==> src/rtl/iic_slave_regs_pkg.sv <==
// Shared definitions for the I2C target register endpoint.
//   state_t           : protocol state of the target FSM
//   BIT_ACK/BIT_NACK  : SDA level of an acknowledge / not-acknowledge
//   BIT_WRITE/BIT_READ: value of the R/W bit in the address byte
//   DEFAULT_SLAVE_ADDR: bus address used when the top is not overridden
package iic_slave_regs_pkg;

  typedef enum logic [3:0] {
    ST_IDLE,
    ST_ADDR,
    ST_ADDR_ACK,
    ST_PTR,
    ST_PTR_ACK,
    ST_WDATA,
    ST_WDATA_ACK,
    ST_RDATA,
    ST_RD_MACK,
    ST_IGNORE
  } state_t;

  localparam logic       BIT_ACK            = 1'b0;
  localparam logic       BIT_NACK           = 1'b1;
  localparam logic       BIT_WRITE          = 1'b0;
  localparam logic       BIT_READ           = 1'b1;
  localparam logic [6:0] DEFAULT_SLAVE_ADDR = 7'b1001100;

  // Append one received bit to a byte being shifted in MSB first.
  function automatic logic [7:0] shift_in(input logic [7:0] cur, input logic b);
    return {cur[6:0], b};
  endfunction

endpackage

==> src/rtl/iic_bus_sync.sv <==
// Synchronizes the asynchronous SCL/SDA pins into the Clk domain and
// decodes bus events from one compare register behind the synchronizers.
// Ports:
//   Clk, Reset           : system clock, synchronous active-high reset
//   SCL_in, SDA_in       : raw bus pins
//   scl_rise, scl_fall   : one-cycle SCL edge events
//   start_det, stop_det  : one-cycle START / STOP events (SDA edge while SCL high)
//   sda_s                : synchronized SDA level, used for bit sampling
module iic_bus_sync #(
  parameter int SYNC_STAGES = 2
) (
  input  logic Clk,
  input  logic Reset,
  input  logic SCL_in,
  input  logic SDA_in,
  output logic scl_rise,
  output logic scl_fall,
  output logic start_det,
  output logic stop_det,
  output logic sda_s
);

  logic [SYNC_STAGES-1:0] scl_sync;
  logic [SYNC_STAGES-1:0] sda_sync;
  logic                   scl_s;
  logic                   scl_d;
  logic                   sda_d;

  assign scl_s = scl_sync[SYNC_STAGES-1];
  assign sda_s = sda_sync[SYNC_STAGES-1];

  // NOTE: sequential state uses non-blocking assignments so every flop
  // samples the pre-edge value of its neighbour, which is what makes the
  // synchronizer chain shift by exactly one stage per clock.
  always_ff @(posedge Clk) begin
    if (Reset) begin
      // Reset to the idle bus level so leaving reset never fakes an edge.
      scl_sync <= '1;
      sda_sync <= '1;
      scl_d    <= 1'b1;
      sda_d    <= 1'b1;
    end else begin
      scl_sync <= {scl_sync[SYNC_STAGES-2:0], SCL_in};
      sda_sync <= {sda_sync[SYNC_STAGES-2:0], SDA_in};
      scl_d    <= scl_s;
      sda_d    <= sda_s;
    end
  end

  assign scl_rise  =  scl_s & ~scl_d;
  assign scl_fall  = ~scl_s &  scl_d;
  // SCL must be high on both sides of the SDA edge, so a data change
  // that coincides with an SCL fall is never mistaken for START/STOP.
  assign start_det =  scl_s &  scl_d &  sda_d & ~sda_s;
  assign stop_det  =  scl_s &  scl_d & ~sda_d &  sda_s;

endmodule

==> src/rtl/iic_slave_regs.sv <==
// I2C target endpoint in front of an external 256x8 register file.
// A write transfer is {address+W, pointer, data...}; each data byte is
// written at the pointer, which then post-increments. A read transfer
// {address+R} streams bytes from the pointer until the master NACKs.
// Ports:
//   Clk, Reset : system clock, synchronous active-high reset
//   SCL_in     : bus SCL pin (asynchronous)
//   SDA_in     : bus SDA pin (asynchronous)
//   SDA_oe     : 1 = pull SDA low (open drain), 0 = release
//   Reg_we     : one-cycle write strobe with Reg_addr / Reg_wdata
//   Reg_addr   : register pointer for the access
//   Reg_wdata  : write data
//   Reg_re     : one-cycle read request, Reg_rdata valid on the next Clk
//   Reg_rdata  : read data from the register file
//   Busy       : high while this target owns the current transfer
module iic_slave_regs
  import iic_slave_regs_pkg::*;
#(
  parameter logic [6:0] SLAVE_ADDR  = DEFAULT_SLAVE_ADDR,
  parameter int         SYNC_STAGES = 2
) (
  input  logic       Clk,
  input  logic       Reset,
  input  logic       SCL_in,
  input  logic       SDA_in,
  output logic       SDA_oe,
  output logic       Reg_we,
  output logic [7:0] Reg_addr,
  output logic [7:0] Reg_wdata,
  output logic       Reg_re,
  input  logic [7:0] Reg_rdata,
  output logic       Busy
);

  logic scl_rise, scl_fall, start_det, stop_det, sda_s;

  iic_bus_sync #(
    .SYNC_STAGES(SYNC_STAGES)
  ) u_bus_sync (
    .Clk      (Clk),
    .Reset    (Reset),
    .SCL_in   (SCL_in),
    .SDA_in   (SDA_in),
    .scl_rise (scl_rise),
    .scl_fall (scl_fall),
    .start_det(start_det),
    .stop_det (stop_det),
    .sda_s    (sda_s)
  );

  state_t     state_q, state_d;
  logic [3:0] bit_cnt_q, bit_cnt_d;
  logic [7:0] shift_q, shift_d;
  logic [7:0] tx_q, tx_d;
  logic [7:0] ptr_q, ptr_d;
  logic       rw_q, rw_d;
  logic       sda_oe_q, sda_oe_d;
  logic       busy_q, busy_d;
  logic       reg_we_q, reg_we_d;
  logic       reg_re_q, reg_re_d;
  logic [7:0] reg_addr_q, reg_addr_d;
  logic [7:0] reg_wdata_q, reg_wdata_d;
  logic       load_q, load_d;
  logic [7:0] byte_in;

  always_ff @(posedge Clk) begin
    if (Reset) begin
      state_q     <= ST_IDLE;
      bit_cnt_q   <= '0;
      shift_q     <= '0;
      tx_q        <= '0;
      ptr_q       <= '0;
      rw_q        <= BIT_WRITE;
      sda_oe_q    <= 1'b0;
      busy_q      <= 1'b0;
      reg_we_q    <= 1'b0;
      reg_re_q    <= 1'b0;
      reg_addr_q  <= '0;
      reg_wdata_q <= '0;
      load_q      <= 1'b0;
    end else begin
      state_q     <= state_d;
      bit_cnt_q   <= bit_cnt_d;
      shift_q     <= shift_d;
      tx_q        <= tx_d;
      ptr_q       <= ptr_d;
      rw_q        <= rw_d;
      sda_oe_q    <= sda_oe_d;
      busy_q      <= busy_d;
      reg_we_q    <= reg_we_d;
      reg_re_q    <= reg_re_d;
      reg_addr_q  <= reg_addr_d;
      reg_wdata_q <= reg_wdata_d;
      load_q      <= load_d;
    end
  end

  assign byte_in = shift_in(shift_q, sda_s);

  // NOTE: every signal written here gets a default first; a path that
  // leaves one unassigned would infer a latch instead of a mux.
  always_comb begin
    state_d     = state_q;
    bit_cnt_d   = bit_cnt_q;
    shift_d     = shift_q;
    tx_d        = tx_q;
    ptr_d       = ptr_q;
    rw_d        = rw_q;
    sda_oe_d    = sda_oe_q;
    busy_d      = busy_q;
    reg_we_d    = 1'b0;
    reg_re_d    = 1'b0;
    reg_addr_d  = reg_addr_q;
    reg_wdata_d = reg_wdata_q;
    // Capture read data one Clk after the Reg_re pulse; the next SCL fall
    // is at least a full SCL-high phase away, so tx is ready in time.
    load_d      = reg_re_q;
    if (load_q) begin
      tx_d = Reg_rdata;
    end

    if (start_det) begin
      state_d   = ST_ADDR;
      bit_cnt_d = '0;
      sda_oe_d  = 1'b0;
      busy_d    = 1'b0;
    end else if (stop_det) begin
      state_d   = ST_IDLE;
      bit_cnt_d = '0;
      sda_oe_d  = 1'b0;
      busy_d    = 1'b0;
    end else begin
      case (state_q)
        ST_ADDR: begin
          if (scl_rise) begin
            shift_d   = byte_in;
            bit_cnt_d = bit_cnt_q + 4'd1;
            if (bit_cnt_q == 4'd7) begin
              bit_cnt_d = '0;
              if (byte_in[7:1] == SLAVE_ADDR) begin
                state_d = ST_ADDR_ACK;
                busy_d  = 1'b1;
                rw_d    = byte_in[0];
                if (byte_in[0] == BIT_READ) begin
                  reg_re_d   = 1'b1;
                  reg_addr_d = ptr_q;
                end
              end else begin
                state_d = ST_IGNORE;
              end
            end
          end
        end

        ST_PTR, ST_WDATA: begin
          if (scl_rise) begin
            shift_d   = byte_in;
            bit_cnt_d = bit_cnt_q + 4'd1;
            if (bit_cnt_q == 4'd7) begin
              bit_cnt_d = '0;
              if (state_q == ST_PTR) begin
                ptr_d   = byte_in;
                state_d = ST_PTR_ACK;
              end else begin
                reg_we_d    = 1'b1;
                reg_addr_d  = ptr_q;
                reg_wdata_d = byte_in;
                ptr_d       = ptr_q + 8'd1;
                state_d     = ST_WDATA_ACK;
              end
            end
          end
        end

        // ACK slots: bit_cnt is reused as the slot phase. The first fall
        // after the 8th rise pulls SDA low, the second one ends the slot.
        ST_ADDR_ACK, ST_PTR_ACK, ST_WDATA_ACK: begin
          if (scl_fall) begin
            if (bit_cnt_q == 4'd0) begin
              sda_oe_d  = 1'b1;
              bit_cnt_d = 4'd1;
            end else begin
              sda_oe_d  = 1'b0;
              bit_cnt_d = '0;
              if (state_q == ST_ADDR_ACK && rw_q == BIT_READ) begin
                // The ACK-ending fall already carries the first read bit.
                sda_oe_d  = ~tx_q[7];
                tx_d      = {tx_q[6:0], 1'b0};
                bit_cnt_d = 4'd1;
                state_d   = ST_RDATA;
              end else if (state_q == ST_ADDR_ACK) begin
                state_d = ST_PTR;
              end else begin
                state_d = ST_WDATA;
              end
            end
          end
        end

        // bit_cnt counts bits already put on the bus for this byte.
        ST_RDATA: begin
          if (scl_fall) begin
            if (bit_cnt_q == 4'd8) begin
              sda_oe_d  = 1'b0;
              bit_cnt_d = '0;
              state_d   = ST_RD_MACK;
            end else begin
              sda_oe_d  = ~tx_q[7];
              tx_d      = {tx_q[6:0], 1'b0};
              bit_cnt_d = bit_cnt_q + 4'd1;
            end
          end
        end

        ST_RD_MACK: begin
          if (scl_rise) begin
            if (sda_s == BIT_ACK) begin
              ptr_d      = ptr_q + 8'd1;
              reg_re_d   = 1'b1;
              reg_addr_d = ptr_q + 8'd1;
              bit_cnt_d  = '0;
              state_d    = ST_RDATA;
            end else begin
              sda_oe_d = 1'b0;
              busy_d   = 1'b0;
              state_d  = ST_IGNORE;
            end
          end
        end

        default: begin
          // ST_IDLE and ST_IGNORE only leave on START/STOP.
        end
      endcase
    end
  end

  assign SDA_oe    = sda_oe_q;
  assign Reg_we    = reg_we_q;
  assign Reg_re    = reg_re_q;
  assign Reg_addr  = reg_addr_q;
  assign Reg_wdata = reg_wdata_q;
  assign Busy      = busy_q;

endmodule
==> config.mk <==
export PLATFORM = asap7
export DESIGN_NAME = iic_slave_regs
export DESIGN_NICKNAME = d
export VERILOG_FILES = /design/src/rtl/iic_slave_regs_pkg.sv /design/src/rtl/iic_bus_sync.sv /design/src/rtl/iic_slave_regs.sv
export SDC_FILE = /design/constraint.sdc
export NUM_CORES = 1
export LEC_CHECK = 0
export ABC_AREA = 1
export BUFFER_PORTS_ARGS = -buffer_cell BUFx2_ASAP7_75t_R
export CORE_ASPECT_RATIO = 2
export CORE_MARGIN = 1
export CORE_UTILIZATION = 65
export CORNER = TC
export DETAILED_ROUTE_END_ITERATION = 10
export PLACE_DENSITY = 0.87
export SETUP_SLACK_MARGIN = 15.0
export SLEW_MARGIN = 40
export SYNTH_ARGS = -nofsm -noshare
export SYNTH_HDL_FRONTEND = slang
export SYNTH_SLANG_ARGS = --single-unit
==> constraint.sdc <==
# times in ps, capacitances in fF
create_clock -name Clk -period 610 [get_ports Clk]
set_clock_uncertainty 15 [all_clocks]
set_input_delay 61 -clock Clk [delete_from_list [all_inputs] [get_ports Clk]]
set_output_delay 61 -clock Clk [all_outputs]
set_load 10 [all_outputs]
==> run_results.csv, run 1 <==
group,metric,value,unit
synthesis,yosysSeqAreaShare,31.2,%
clocking,cts.clk_slew.worst_paths,24,ps
critical_path,critPathKind,"register to register",
critical_path,start_kind,"register",
timing,fin_crit_sh,62.8,%
cells_and_area,layout_common_cells,"63 x INVx1, 60 x NAND2x1, 59 x DFFHQNx1",
synthesis,yosysWarnings,1,
critical_path,critical_path_arrival,416,ps
clocking,clk_latency,63,ps
clocking,ctsResizeCount,0,
synthesis,synthDistinctLibCells,30,
clocking,ctsHoldBuffers,0,
synthesis,syn_avg_cell_area,0.120,sq um
clocking,cts_tree,"done",
global_route,grt_pass1_vias,3742,
cells_and_area,num_antenna_cells,0,
placed_design,gp_congestion,0.536,
placed_design,io_buffers,31,
global_route,grt_max_degree,30,
detailed_routing,drtAntennaViolNets,0,
power,p_leak,58.4,nW
clocking,cts_root_buffer,"BUFx4",
clocking,cts_buffer_depth,2,
timing,hold_violations,0,
power,vdd_drop_max,0.00233,V
synthesis,synth_area,55.1,sq um
floorplan,core,82.2,sq um
clocking,clock-sinks,59,
synthesis,ys_ff_latch,59,
timing,finalSetupViolCount,0,
critical_path,path_max_fanout,16,
timing,fin_crit,383,ps
critical_path,critPathRequiredTime,643,ps
detailed_routing,dr.first_iter.drc_count,55,
synthesis,syn_inst,460,
synthesis,syn_nets,472,
timing,drv_slew,0,
floorplan,num_io_pins,32,
cells_and_area,syn_to_final_growth,11.5,%
detailed_routing,vias,3730,
timing,max_freq,2610,MHz
worst_hold_path,hold_class,"primary input to register",
floorplan,fp.dieArea,128,sq um
detailed_routing,drc_errors,0,
timing,tightest_slew,139,ps
floorplan,die_w,8.51,microns
placed_design,hpwl,788,microns
cells_and_area,mostFrequentLayoutCell,"INVx1",
timing,rsz0062_at_grt,"no",
detailed_routing,vias_per_cell,6.34,
detailed_routing,wl,992,microns
detailed_routing,dr.pass1.iters,3,
status,status,"completed",
floorplan,initial_core_util,67.0,%
global_route,grt_pass1_wl,1650,microns
timing,tns,0,ps
clocking,cts_buffers,9,
critical_path,cp-end-kind,"register",
timing,slew-limit-headroom,56.6,%
cells_and_area,utilization,74.7,%
floorplan,dieHeight,15.0,microns
synthesis,synth.top_cell.area_share,31.2,%
cells_and_area,drive_gt1_share,32.0,%
power,p_per_area,8140,nW/um^2
synthesis,yosys-top-cells-area,"DFFHQNx1 31%, OA21x2 9.8%, NAND2x1 9.5%",
clocking,cts.htree.levels,3,
clocking,post-cts-setup-buffers,0,
global_route,grt-ovfl-total,0,
global_route,grt_usage,10.4,%
cells_and_area,finalNetCount,501,
detailed_routing,post_drt_wl_per_cell,1.69,microns
flow_run,maxCapViolations,0,
synthesis,yosys.area.top_type,"DFFHQNx1",
floorplan,rows,47,
-- per-layer routing --
| layer | routed length, microns | GRT usage, % | vias up |
|---|---|---|---|
| M1 | - | - | 1532 |
| M2 | 291 | 17.0 | 2024 |
| M3 | 618 | 26.0 | 132 |
| M4 | 39 | 1.82 | 42 |
| M5 | 42 | 4.27 | 0 |
| M6 | 0 | 0 | 0 |
| M7 | 0 | 0 | - |
-- final timing paths --
check,start,to,slack (ps),cells after the start
min,Reg_rdata[0],tx_q[0],17,3
max,state_q[3],ptr_q[5],227,8
min reg2reg,u_bus_sync.sda_sync[0],u_bus_sync.sda_sync[1],31,1
max reg2reg,state_q[3],ptr_q[5],227,8
-- synth_stat cells (all sizes together) --
master	number
NOR3	4
AO21	12
AOI21	35
OR2	3
AOI211	4
OA21	53
OR3	8
NAND3	6
NAND2	69
XOR2	7
OA211	2
INV	73
AND3	6
OR4	6
OAI21	26
AND4	4
NOR2	52
AND2	15
BUF	16
DFFHQN	59
-- per-stage QoR --
step | power [mW] | cells | area [sq um] | setup slack (ps) | hold slack [ps]
floorplan | 0.347 | 460 | 55.1 | 299 | 30.7
finish | 0.500 | 588 | 61.4 | 227 | 16.7
global placement | 0.366 | 570 | 58.5 | 232 | 31.9
detailed placement | 0.369 | 570 | 58.5 | 232 | 31.4
CTS | 0.500 | 586 | 61.3 | 229 | 1.35
global route | 0.513 | 588 | 61.4 | 213 | 14.3
-- critical path, cell delays in order (launching register included) --
cell	delay, ps
DFFHQNx1	77
INVx2	27
NAND2x1	14
NOR2x1	64
NAND2x2	40
NAND2x2	31
NOR3x2	44
OR2x2	39
AOI21x1	13
-- cells by family (layout without fill, tap and decap cells) --
family	after synthesis	in the layout	synth area share [%]
xor gates and xnor gates	7	7	2.04
and+or+nand+nor	173	173	31.3
DFF	59	59	31.2
AOI/OAI and AO/OA	132	132	26.3
buffers and inverters	89	123	9.11
-- area by class of cell --
cell class | instances | area [sq um]
multi-input combinational | 312 | 32.8
fill | 451 | 20.8
sequential | 59 | 17.2
inverter | 73 | 3.38
tap | 94 | 2.74
timing repair buffer | 34 | 2.49
clock buffer | 13 | 2.43
clock inverter | 3 | 0.321
-- registers in the layout, summed over array words and instances (netlist names), 2 cells and up --
name,flops
shift_q,7
bit_cnt_q,4
u_bus_sync.scl_sync,2
u_bus_sync.sda_sync,2
ptr_q,8
Reg_addr,8
state_q,4
tx_q,8
Reg_wdata,8
-- report_power, final --
group,switching (mW),leakage (nW),internal (mW),total [mW]
Sequential,0.0133,13.0,0.143,0.156
Clock,0.0500,3.94,0.0852,0.135
Combinational,0.139,41.5,0.0702,0.209
Total,0.202,58.4,0.298,0.500
Power figures use the tool's default switching activity.
==> run 2: changes to the inputs <==
--- a/config.mk
+++ b/config.mk
@@ -9,10 +9,10 @@
 export BUFFER_PORTS_ARGS = -buffer_cell BUFx2_ASAP7_75t_R
 export CORE_ASPECT_RATIO = 2
 export CORE_MARGIN = 1
-export CORE_UTILIZATION = 65
+export CORE_UTILIZATION = 55
 export CORNER = TC
 export DETAILED_ROUTE_END_ITERATION = 10
-export PLACE_DENSITY = 0.87
+export PLACE_DENSITY = 0.79
 export SETUP_SLACK_MARGIN = 15.0
 export SLEW_MARGIN = 40
 export SYNTH_ARGS = -nofsm -noshare
==> constraint.sdc (replaced) <==
# times in ps, capacitances in fF
create_clock -name Clk -period 320 [get_ports Clk]
set_clock_uncertainty 15 [all_clocks]
set_input_delay 32 -clock Clk [delete_from_list [all_inputs] [get_ports Clk]]
set_output_delay 32 -clock Clk [all_outputs]
set_load 10 [all_outputs]
==> run 2 against run 1 <==
  * Clock power increased by 56%
  * First-iteration DRC count decreased by 15%
  * Sequential power rose by 87%
  * Via count is 1.8% higher
  * Wire length shrank 2.7%
  * Combinational power increased by 110%
  * Final cell count grew 10%
  * Hold slack got worse by 8.7 ps
  * Largest cell class unchanged
==> run_results.csv, run 2 (synthesis gave the netlist of run 1 again) <==
group,metric,value,unit
timing,fin_crit,304,ps
timing,max_freq,3290,MHz
clocking,clock-sinks,59,
critical_path,start_kind,"register",
power,p_leak,66.2,nW
cells_and_area,fill_cells,524,
floorplan,fp.dieArea,147,sq um
clocking,cts.clk_slew.worst_paths,21,ps
clocking,cts_buffer_depth,2,
timing,tns,0,ps
placed_design,numPlacedInstances,609,
cells_and_area,finalNetCount,550,
clocking,cts_root_buffer,"BUFx4",
critical_path,critPathRequiredTime,354,ps
timing,holdWs,8.01,ps
cells_and_area,syn_to_final_growth,19.7,%
cells_and_area,multi_input_area,33.2,sq um
placed_design,hpwl,740,microns
detailed_routing,wl_m2,371,microns
detailed_routing,wl_m3,501,microns
cells_and_area,layout_common_cells,"63 x INVx1, 59 x NAND2x1, 58 x DFFHQNx1",
floorplan,rows,52,
cells_and_area,mostFrequentLayoutCell,"INVx1",
timing,hold_violations,0,
detailed_routing,dr.pass1.iters,3,
flow_run,maxCapViolations,0,
timing,fin_crit_sh,94.9,%
detailed_routing,drc_errors,0,
cells_and_area,utilization,66.9,%
critical_path,path_max_fanout,6,
floorplan,initial_core_util,55.9,%
cells_and_area,seq_area,17.2,sq um
detailed_routing,vias,3797,
floorplan,core,98.6,sq um
detailed_routing,drtAntennaViolNets,0,
clocking,cts.htree.levels,3,
critical_path,cp-end-kind,"register",
power,p_total,0.947,mW
detailed_routing,route.m4.wl,68,microns
clocking,cts_tree,"done",
timing,drv_slew,0,
global_route,grt_max_degree,26,
clocking,clk_latency,61,ps
global_route,grt-ovfl-total,0,
placed_design,gp_congestion,0.520,
global_route,grt_usage,8.62,%
timing,rsz0062_at_grt,"yes",
clocking,cts_buffers,9,
cells_and_area,num_antenna_cells,0,
detailed_routing,dr.first_iter.drc_count,47,
floorplan,num_io_pins,32,
power,vdd_drop_max,0.00342,V
cells_and_area,drive_gt1_share,38.7,%
critical_path,critPathKind,"register to register",
floorplan,die_w,9.08,microns
placed_design,io_buffers,31,
timing,slew-limit-headroom,72.3,%
timing,tightest_slew,88.6,ps
detailed_routing,top_layer,"M5",
detailed_routing,post_drt_wl_per_cell,1.49,microns
worst_hold_path,hold_class,"primary input to register",
global_route,grt_pass1_wl,1600,microns
floorplan,dieHeight,16.2,microns
critical_path,critical_path_arrival,338,ps
global_route,grt_pass1_vias,3635,
status,status,"completed",
power,p_per_area,14400,nW/um^2
cells_and_area,layout.cells.non_filler,647,
timing,finalSetupViolCount,0,
detailed_routing,wl,965,microns
detailed_routing,vias_per_cell,5.87,
==> run 2: cell types whose count changed in the layout (fill, tap and decap cells not counted), moves of 2 or more <==
cell | before | now
BUFx10 | 1 | 3
BUFx2 | 33 | 42
BUFx24 | 3 | 1
BUFx3 | 1 | 36
BUFx6f | 0 | 5
INVx5 | 2 | 0
NOR2x1 | 46 | 44
NOR2x2 | 6 | 8
==> run 2: final timing paths <==
check	start	to	slack (ps)	depth (start not counted)
worst max register to register	state_q[1]	state_q[1]	16	12
worst min register to register	u_bus_sync.scl_sync[0]	u_bus_sync.scl_sync[1]	29	1
worst max-delay path	state_q[1]	state_q[1]	16	12
worst min-delay path	Reg_rdata[0]	tx_q[0]	8	4
==> run 2: stage by stage <==
| step | cell area [sq um] | setup slack (ps) |
|---|---|---|
| 2_1_floorplan | 55.1 | 10.4 |
| 6_report | 65.9 | 16.2 |
| 3_3_place_gp | 61.5 | 13.9 |
| 3_5_place_dp | 61.5 | 9.21 |
| 4_1_cts | 64.8 | 17.0 |
| 5_1_grt | 65.9 | 5.94 |
==> run 2: final cells by class <==
type | count | share of cell area [%]
Inverter | 73 | 5.13
Clock buffer | 15 | 3.27
Sequential cell | 59 | 26.1
Multi-Input combinational cell | 313 | 50.3
Tap cell | 104 | 4.60
Timing Repair Buffer | 82 | 10.4
Clock inverter | 1 | 0.111
==> run 2: where the power goes <==
group	switching (mW)	internal (mW)	leakage, nW
Clock	0.0804	0.130	2.99
Sequential	0.0184	0.272	13.0
Combinational	0.277	0.168	50.2
Total	0.376	0.571	66.2
==> run 2: repair_timing <==
action                                 CTS  global route
cloned                                   0             1
resized for setup                        2             5
endpoints found under the hold margin    8             0
setup endpoints to repair               12            32
setup buffers                            3             8
pin swaps                                1            17
hold buffers                            10             0
==> run 2: critical path, stage by stage, from the launching register on <==
cell	delay, ps
DFFHQNx1	61
BUFx6f	27
INVx2	15
NOR2x2	16
NAND2x1	25
NAND2x2	20
BUFx3	24
INVx1	16
NAND2x1	12
NAND2x1	15
AND2x2	22
NAND2x1	11
AOI21x1	13
==> run 2: layer usage <==
metal,vias up,GRT usage [%]
M3,143,17.7
M1,1632,-
M4,26,2.13
M6,0,0
M2,1996,19.2
M5,0,2.79
M7,-,0
==> run 3: changes to the inputs <==
--- a/config.mk
+++ b/config.mk
@@ -11,6 +11,8 @@
 export CORE_MARGIN = 1
 export CORE_UTILIZATION = 55
 export CORNER = TC
+export CTS_BUF_LIST = BUFx16f_ASAP7_75t_R
+export CTS_CLUSTER_DIAMETER = 5
 export DETAILED_ROUTE_END_ITERATION = 10
 export PLACE_DENSITY = 0.79
 export SETUP_SLACK_MARGIN = 15.0
==> run 3 against run 2 <==
  * Sequential share of layout area decreased by 0.19 points
  * Non-clock buffer count decreased by 9
  * First-iteration DRC count decreased by 34%
  * Count of clock-buffer cells in the layout decreased by 5
  * Global-route usage increased by 0.24 points
  * Setup slack improved by 2.6 ps
  * Cell area increased by 0.75%
  * Critical endpoint is now Reg_wdata[7]
  * Largest cell class unchanged
  * Largest power group unchanged
==> run_results.csv, run 3 (synthesis gave the netlist of run 1 again) <==
group,metric,value,unit
clocking,cts.clk_slew.worst_paths,10,ps
detailed_routing,vias_per_cell,6.03,
floorplan,die_w,9.08,microns
worst_hold_path,hold_class,"primary input to register",
status,status,"completed",
placed_design,io_buffers,31,
worst_hold_path,worstHoldStart,"Reg_rdata[0]",
global_route,grt-ovfl-total,0,
cells_and_area,layout_common_cells,"64 x INVx1, 59 x NAND2x1, 58 x DFFHQNx1",
timing,rsz0062_at_grt,"yes",
clocking,cts.htree.levels,3,
timing,tns,0,ps
timing,fin_crit,301,ps
placed_design,dpl-instance-area,61.5,sq um
floorplan,rows,52,
global_route,grt_max_degree,26,
global_route,grt_pass1_wl,1640,microns
timing,fin_crit_sh,94.1,%
critical_path,start_kind,"register",
critical_path,path_max_fanout,8,
floorplan,initial_core_util,55.9,%
cells_and_area,num_antenna_cells,0,
detailed_routing,wl_m3,517,microns
critical_path,crit_start,"state_q[0]",
cells_and_area,design_area,66.4,sq um
timing,finalSetupViolCount,0,
floorplan,dieHeight,16.2,microns
floorplan,num_io_pins,32,
global_route,grt_usage,8.85,%
timing,tightest_slew,92.1,ps
detailed_routing,dr.pass1.iters,2,
timing,max_freq,3320,MHz
floorplan,core,98.6,sq um
global_route,grt_pass1_vias,3645,
critical_path,cp-end-kind,"register",
cells_and_area,finalNetCount,540,
detailed_routing,vias,3839,
cells_and_area,syn_to_final_growth,20.6,%
critical_path,critical_path_arrival,319,ps
clocking,cts_buffer_depth,2,
placed_design,hpwl,740,microns
detailed_routing,wl_m2,366,microns
clocking,clk_latency,47,ps
detailed_routing,drc_errors,0,
timing,drv_slew,0,
cells_and_area,mostFrequentLayoutCell,"INVx1",
clocking,cts_root_buffer,"BUFx16f",
flow_run,maxCapViolations,0,
power,vdd_drop_max,0.00550,V
critical_path,reg2reg_from,"state_q[0]",
clocking,cts_buffers,9,
power,p_leak,67.8,nW
power,p_per_area,15900,nW/um^2
timing,slew-limit-headroom,71.2,%
critical_path,critPathKind,"register to register",
timing,hold_violations,0,
cells_and_area,drive_gt1_share,37.5,%
clocking,cts_tree,"done",
floorplan,fp.dieArea,147,sq um
placed_design,gp_congestion,0.520,
detailed_routing,drtAntennaViolNets,0,
detailed_routing,post_drt_wl_per_cell,1.55,microns
detailed_routing,dr.first_iter.drc_count,31,
clocking,clock-sinks,59,
detailed_routing,top_layer,"M6",
detailed_routing,wl,986,microns
detailed_routing,route.m4.wl,76,microns
critical_path,critPathRequiredTime,338,ps
## run 3: power breakdown
group	switching, mW	internal, mW
sequential	0.0185	0.277
combinational	0.275	0.164
clock	0.104	0.218
total	0.397	0.659
## run 3: worst paths after layout
kind | slack [ps] | depth (start not counted) | to
hold / removal | 8 | 3 | tx_q[0]
hold reg to reg | 31 | 1 | u_bus_sync.scl_sync[1]
setup / recovery | 19 | 9 | Reg_wdata[7]
setup reg to reg | 19 | 9 | Reg_wdata[7]
## run 3: repair_timing
| item | 4_1_cts | 5_1_grt |
|---|---|---|
| setup buffers | 3 | 7 |
| hold endpoints to repair | 2 | 0 |
| resized for setup | 1 | 5 |
| hold buffers | 2 | 0 |
| pin swaps | 1 | 7 |
| setup endpoints to repair | 10 | 25 |
## run 3: worst max-delay path, stage by stage (launching register included)
cell      delay (ps)
DFFHQNx1          57
BUFx6f            27
BUFx6f            18
NOR2x2            11
NAND2x1           16
BUFx3             23
OR4x1             44
INVx2             23
OA21x2            28
OA21x2            22
## run 3: layout make-up
cell class | instances | area [sq um]
inverters | 73 | 3.38
clock buffers | 10 | 3.21
fillers | 501 | 32.1
well taps | 104 | 3.03
repair buffers | 73 | 6.20
flip-flops and latches | 59 | 17.2
clock inverters | 6 | 0.350
multi-input cells | 312 | 33.0
## run 3: layer usage
metal	track usage, %	up-vias
M1	-	1610
M2	19.4	2051
M3	18.6	150
M4	2.36	26
M5	2.56	2
M6	0	0
M7	0	-
## run 3: metrics by stage
step	hold slack (ps)	power, mW	setup WS (ps)	util, %	instances
2_1_floorplan	27.1	0.662	10.4	-	460
3_3_place_gp	32.3	0.719	13.9	62.4	609
3_5_place_dp	32.4	0.722	9.21	62.4	609
4_1_cts	8.53	1.05	15.5	66.4	630
5_1_grt	8.09	1.09	10.1	67.4	637
6_report	8.43	1.06	18.8	67.4	637
